### src/rtl/icache_assoc.sv
// Set-associative instruction cache: multi-word blocks, per-set round-robin
// replacement, sequential block fill from the memory controller, whole-cache flush.
module icache_assoc #(
  parameter int CPUID = 0,
  parameter int SETS  = 16,
  parameter int WAYS  = 2,
  parameter int WORDS = 2
) (
  input  logic        CLK,
  input  logic        nRST,
  input  logic        imemREN,
  input  logic [31:0] imemaddr,
  output logic        ihit,
  output logic [31:0] imemload,
  input  logic        flush,
  output logic        iREN,
  output logic [31:0] iaddr,
  input  logic        iwait,
  input  logic [31:0] iload
);
  localparam int WOFF  = $clog2(WORDS);
  localparam int IDX   = $clog2(SETS);
  localparam int TAGW  = 30 - WOFF - IDX;
  localparam int WAY_W = (WAYS > 1) ? $clog2(WAYS) : 1;
  localparam int CNT_W = (WORDS > 1) ? WOFF : 1;
  localparam logic [31:0] BLK_MASK = 32'(WORDS * 4 - 1);

  typedef enum logic [0:0] {IDLE = 1'b0, FILL = 1'b1} state_t;

  state_t state_r, state_next_s;

  logic [SETS-1:0]  valid_r  [WAYS];
  logic [TAGW-1:0]  tags_r   [WAYS][SETS];
  logic [31:0]      data_r   [WAYS][SETS][WORDS];
  logic [WAY_W-1:0] rr_ptr_r [SETS];

  logic [31:0]      fill_base_r;
  logic [IDX-1:0]   fill_idx_r;
  logic [TAGW-1:0]  fill_tag_r;
  logic [WAY_W-1:0] fill_way_r;
  logic [CNT_W-1:0] fill_cnt_r;
  logic             fill_repl_r;

  logic [31:0]      word_addr_s;
  logic [IDX-1:0]   set_s;
  logic [TAGW-1:0]  tag_s;
  logic [CNT_W-1:0] word_sel_s;
  logic             hit_s;
  logic             has_inv_s;
  logic             miss_s;
  logic             last_word_s;
  logic             accept_s;
  logic [WAY_W-1:0] hit_way_s;
  logic [WAY_W-1:0] inv_way_s;
  logic [WAY_W-1:0] next_ptr_s;

  assign word_addr_s = imemaddr >> 5'd2;
  assign set_s       = IDX'(word_addr_s >> WOFF);
  assign tag_s       = TAGW'(word_addr_s >> (WOFF + IDX));
  assign word_sel_s  = CNT_W'(word_addr_s & 32'(WORDS - 1));

  // Tag compare across the ways of the addressed set; the descending scan leaves
  // the lowest-numbered invalid way as the fill preference.
  always_comb begin
    hit_s     = 1'b0;
    hit_way_s = '0;
    has_inv_s = 1'b0;
    inv_way_s = '0;
    for (int w = WAYS - 1; w >= 0; w--) begin
      hit_way_s = (valid_r[w][set_s] && (tags_r[w][set_s] == tag_s)) ? WAY_W'(w) : hit_way_s;
      hit_s     = hit_s | (valid_r[w][set_s] && (tags_r[w][set_s] == tag_s));
      inv_way_s = (!valid_r[w][set_s]) ? WAY_W'(w) : inv_way_s;
      has_inv_s = has_inv_s | !valid_r[w][set_s];
    end
    hit_s = hit_s & imemREN & (state_r == IDLE);
  end

  assign miss_s      = (state_r == IDLE) & imemREN & ~hit_s;
  assign last_word_s = (fill_cnt_r == CNT_W'(WORDS - 1));
  assign accept_s    = (state_r == FILL) & ~flush & ~iwait;
  assign next_ptr_s  = (WAYS == 1) ? '0 : fill_way_r + WAY_W'(1);

  assign ihit     = hit_s;
  assign imemload = hit_s ? data_r[hit_way_s][set_s][word_sel_s] : 32'h0000_0000;

  // State register.
  always_ff @(posedge CLK or negedge nRST) begin
    if (!nRST) state_r <= IDLE;
    else       state_r <= state_next_s;
  end

  // Next-state and memory-side request decode.
  always_comb begin
    state_next_s = state_r;
    iREN         = 1'b0;
    iaddr        = 32'h0000_0000;
    case (state_r)
      IDLE: begin
        if (!flush && miss_s) state_next_s = FILL;
        else                  state_next_s = IDLE;
      end
      FILL: begin
        iREN  = 1'b1;
        iaddr = fill_base_r + (32'(fill_cnt_r) << 5'd2);
        if (flush || (!iwait && last_word_s)) state_next_s = IDLE;
        else                                  state_next_s = FILL;
      end
      default: state_next_s = IDLE;
    endcase
  end

  // Valid bits, replacement pointers and the latched fill context.
  always_ff @(posedge CLK or negedge nRST) begin
    if (!nRST) begin
      for (int w = 0; w < WAYS; w++) valid_r[w] <= '0;
      for (int s = 0; s < SETS; s++) rr_ptr_r[s] <= '0;
      fill_base_r <= 32'h0000_0000;
      fill_idx_r  <= '0;
      fill_tag_r  <= '0;
      fill_way_r  <= '0;
      fill_cnt_r  <= '0;
      fill_repl_r <= 1'b0;
    end else if (flush) begin
      for (int w = 0; w < WAYS; w++) valid_r[w] <= '0;
    end else if (miss_s) begin
      fill_base_r <= imemaddr & ~BLK_MASK;
      fill_idx_r  <= set_s;
      fill_tag_r  <= tag_s;
      fill_way_r  <= has_inv_s ? inv_way_s : rr_ptr_r[set_s];
      fill_repl_r <= ~has_inv_s;
      fill_cnt_r  <= '0;
    end else if (accept_s) begin
      if (last_word_s) begin
        valid_r[fill_way_r][fill_idx_r] <= 1'b1;
        fill_cnt_r                      <= '0;
        // Only a true replacement (victim taken from the pointer) rotates the set.
        if (fill_repl_r) rr_ptr_r[fill_idx_r] <= next_ptr_s;
      end else begin
        fill_cnt_r <= fill_cnt_r + CNT_W'(1);
      end
    end
  end

  // Tag and data arrays; contents are only meaningful under a set valid bit.
  always_ff @(posedge CLK) begin
    if (accept_s) begin
      data_r[fill_way_r][fill_idx_r][fill_cnt_r] <= iload;
      if (last_word_s) tags_r[fill_way_r][fill_idx_r] <= fill_tag_r;
    end
  end
endmodule

### config.mk
export PLATFORM = asap7
export DESIGN_NAME = icache_assoc
export DESIGN_NICKNAME = d
export VERILOG_FILES = /design/src/rtl/icache_assoc.sv
export SDC_FILE = /design/constraint.sdc
export NUM_CORES = 2
export LEC_CHECK = 0
export BUFFER_PORTS_ARGS = -buffer_cell BUFx2_ASAP7_75t_R
export CORE_MARGIN = 1.2
export CORE_UTILIZATION = 40
export CORNER = WC
export CTS_CLUSTER_DIAMETER = 30
export CTS_CLUSTER_SIZE = 40
export DETAILED_ROUTE_END_ITERATION = 8
export PLACE_DENSITY = 0.61
export RECOVER_POWER = 50
export SYNTH_ARGS = -nofsm -noshare
export SYNTH_HDL_FRONTEND = slang
export SYNTH_SLANG_ARGS = --single-unit
export TNS_END_PERCENT = 20
### constraint.sdc
# times in ps, capacitances in fF
create_clock -name CLK -period 1650 [get_ports CLK]
set_clock_uncertainty 5 [all_clocks]
set_input_delay 82.5 -clock CLK [delete_from_list [all_inputs] [get_ports CLK]]
set_output_delay 82.5 -clock CLK [all_outputs]
set_load 5 [all_outputs]
==> summary.md <==
| Metric | Value |
|---|---|
| Async S/R FF share, synth | `under 10%` |
| Status | `finished, violations left` |
| Clk buf depth | `4` |
| P_leak | `around 28000 nW` |
| Period minus WS final | `1495 ps` |
| R2R depth | `10` |
| Fraction of layout cells with a size suffix above 1 | `25.3%` |
| CTS clk-pin slew, worst paths | `39 ps` |
| #FFs+latches synth | `2929` |
| Routability congestion estimate | `between 0.5 and 0.6` |
| Net Sw Power | `about 0.95 mW` |
| DR pass1 iterations | `6` |
| Cell Area, Placed | `approximately 2000 um^2` |
| Largest net degree at the start of global routing | `92` |
| Synth Area per Inst | `~0.13 um^2` |
| Hold Crit Class | `input pin to flip-flop` |
| Critical-path top delay cell | `OA211x2` |
| Synth cell count leaders | `DFFHQNx1, AO21x1, NOR2x1` |
| Routed len/inst | `between 3 and 4 um` |
| Seq/Total Area, Yosys | `between 40% and 50%` |
| Mapped Cells | `approximately 16000` |
| DRC | `0` |
| Top cells by area, synth | `DFFHQNx1, AO21x1, NOR2x1` |
| Slew headroom | `-71.9%` |
| Hold-fix buffers at CTS | `between 150 and 200` |
| Gate power share | `about 18%` |
| Max FO, Critical Path | `61` |
| Distinct cells, synth | `a little over 40` |
| Crit Path Category | `input pin to primary output` |
| DP Wirelength | `33500 um` |
| CP dominant cell by count | `BUFx6f` |
| Die Area | `~5500 um^2` |
| Buffers on Ports | `130` |
| Total track usage | `a little under an eighth` |
| Via count | `144000` |
| H-tree Lvls | `3` |
| Net Sw Frac | `between 20% and 30%` |
| CP startpoint | `imemaddr[4]` |
| Vias in the first global route | `120000` |
| R2r setup slk | `around 470 ps` |
| Final WL | `56300 um` |
| Io pins | `~140` |
| Clock power share | `25.4%` |
| DRT iter0 DRCs | `between 3000 and 4000` |
| Sequential Power Share | `a little under three fifths` |
| Maximum vdd drop | `1.17 mV` |
| Die width | `74.5 um` |
| Postcts setup bufs | `0` |
| Max-slew violations | `1264` |
| Die H | `between 70 and 80 um` |
| Post-synth top area share | `between 30 and 40%` |
| Critical Path Max Stage Delay | `between 100 and 150 ps` |
| Vias per cell | `approximately 8.9` |
| CTS tree | `built` |
| Synthesis Warnings | `1` |
| Layout Nets | `roughly 15000` |
| Post-synth top flop | `DFFHQNx1` |
| Total grt overflow | `0` |
| Critical R2R Capture | `data_r[1][851]` |
| CP Launch Type | `input pin` |
| First-pass GRT wire length | `just under 80000 um` |
| Slew @ Worst Pin | `roughly 550 ps` |
| TNS Setup | `0 ps` |
| Worst setup endpoint | `imemload[22]` |
| Final instance area | `slightly above 2000 um^2` |
| # rows | `~270` |
| Clock Root Buffer | `BUFx16f` |
| Pwr/cell area | `between 1500 and 2000 nW/um^2` |
| Area Growth Syn to Fin | `0.132%` |
| Placeable Area | `just over 5000 um^2` |
| Fin crit share | `between 90% and 100%` |
| Failing checks | `slew limit` |
| Fmax | `around 670 MHz` |
| Reg-to-reg startpoint | `state_r` |
| Most frequent cell after synthesis | `DFFHQNx1` |
| Worst path arrival time | `between 1000 and 1500 ps` |
| Inserted Diodes | `0` |
| Final Hold Viols | `0` |
| Clk Latency, worst-skew pair | `around 180 ps` |
| Worst EP required | `approximately 1600 ps` |
| ANT nets after route | `0` |
| CTS buffer count | `just under 90` |
| Internal | `approximately 2.7 mW` |
| Worst-path cell chain | `BUFx8 > INVx4 > BUFx6f > OA211x2 > OR3x1 > NAND2x1 > XNOR2x2 > AO221x1 > OR5x1 > OR5x2 > BUFx6f > BUFx6f > OA211x2 > OA21x2 > OR4x1 > AOI22x1 > AND3x1 > BUFx2` |
| Post-synth top area cell | `DFFHQNx1` |
| RSZ-0062 raised after global routing | `no` |
| Fill count | `roughly 25000` |
| Max_cap viols | `0` |
| CP endpoint kind | `primary output` |
| Clock sinks | `about 2900` |
| Final setup violation count | `0` |
| Syn Std Cell Area | `2080 um^2` |
| Starting Density | `around two fifths` |
sequential cells by signal (all words and copies together) (netlist names):
register     cells
data_r        2048
fill_base_r      1
fill_cnt_r       1
fill_idx_r       3
fill_repl_r      1
fill_tag_r      25
fill_way_r       1
rr_ptr_r        16
state_r          1
tags_r         800
valid_r         32
power by group through the flow:
stage / registers [mW] / logic, mW / clock network [mW]
6_report: 2.10 / 0.651 / 0.935
5_1_grt: 2.11 / 0.680 / 0.980
4_1_cts: 2.10 / 0.647 / 0.938
3_5_place_dp: 2.17 / 0.636 / 0
3_3_place_gp: 2.17 / 0.634 / 0
2_1_floorplan: 2.15 / 0.586 / 0
cells by family after synthesis:
group / share of synthesized area [%]
xor gates and xnor gates: 0.255
buffers and inverters: 6.90
other: 0.00421
AOI/OAI and AO/OA: 26.1
DFF: 41.5
and+or+nand+nor: 25.3
final cells by class:
| cell class | instances | area [um^2] | area share [%] |
|---|---|---|---|
| Clock inverter | 4 | 1.22 | 0.0589 |
| Multi-Input combinational cell | 11100 | 1070 | 51.6 |
| Clock buffer | 99 | 38.2 | 1.84 |
| Timing Repair Buffer | 766 | 64.1 | 3.08 |
| Tap cell | 800 | 23.3 | 1.12 |
| Tie cell | 83 | 3.63 | 0.175 |
| Inverter | 352 | 15.5 | 0.747 |
| Sequential cell | 2929 | 861 | 41.4 |
metal layers:
layer	wire length, um	global-route usage (%)
M7	0	0
M6	8	0
M5	680	0.965
M4	5120	1.86
M3	27800	24.6
M2	22700	28.9
how the worst min path moves through the flow:
stage                        start        endpoint  slack, ps  depth (start not counted)
global route              iload[2]  data_r[1][930]         15                          2
finish                    iload[2]  data_r[1][930]         25                          2
global placement    tags_r[0][210]  tags_r[0][210]         71                          1
detailed placement  tags_r[0][210]  tags_r[0][210]         72                          1
CTS                      iload[28]  data_r[0][540]        0.9                          3
floorplan                     nRST  fill_base_r[6]         49                          0
layout by cell type (no fill, tap or decap), types with 41 or more instances in the layout:
cell type / instances
OR2x2: 41
INVx1: 348
AND3x1: 594
OR3x1: 89
TIEHIx1: 81
BUFx3: 78
OA21x2: 829
AOI21x1: 542
OR4x1: 136
NOR2x1: 2132
AO21x1: 2203
BUFx2: 578
BUFx24: 79
DFFASRHQNx1: 81
NAND2x1: 1727
BUFx5: 64
OA33x2: 44
OA211x2: 857
BUFx6f: 52
AOI22x1: 588
AND2x2: 1195
DFFHQNx1: 2848
critical path, delay by kind of cell:
family | cells | cell delay (ps)
AOI/OAI and AO/OA | 5 | 346
buffers and inverters | 6 | 317
xor gates and xnor gates | 1 | 72
and+or+nand+nor | 6 | 424
through the flow:
stage	setup slack [ps]	hold slack, ps	std cells	total power [mW]	util (%)
6_report	155	24.5	16200	3.69	40.2
2_1_floorplan	635	49.3	16200	2.73	-
3_5_place_dp	206	72.0	15900	2.80	39.3
3_3_place_gp	213	70.8	15900	2.80	39.3
5_1_grt	140	14.6	16200	3.77	40.2
4_1_cts	204	0.939	16200	3.69	40.3
(Power assumes the default switching activity.)
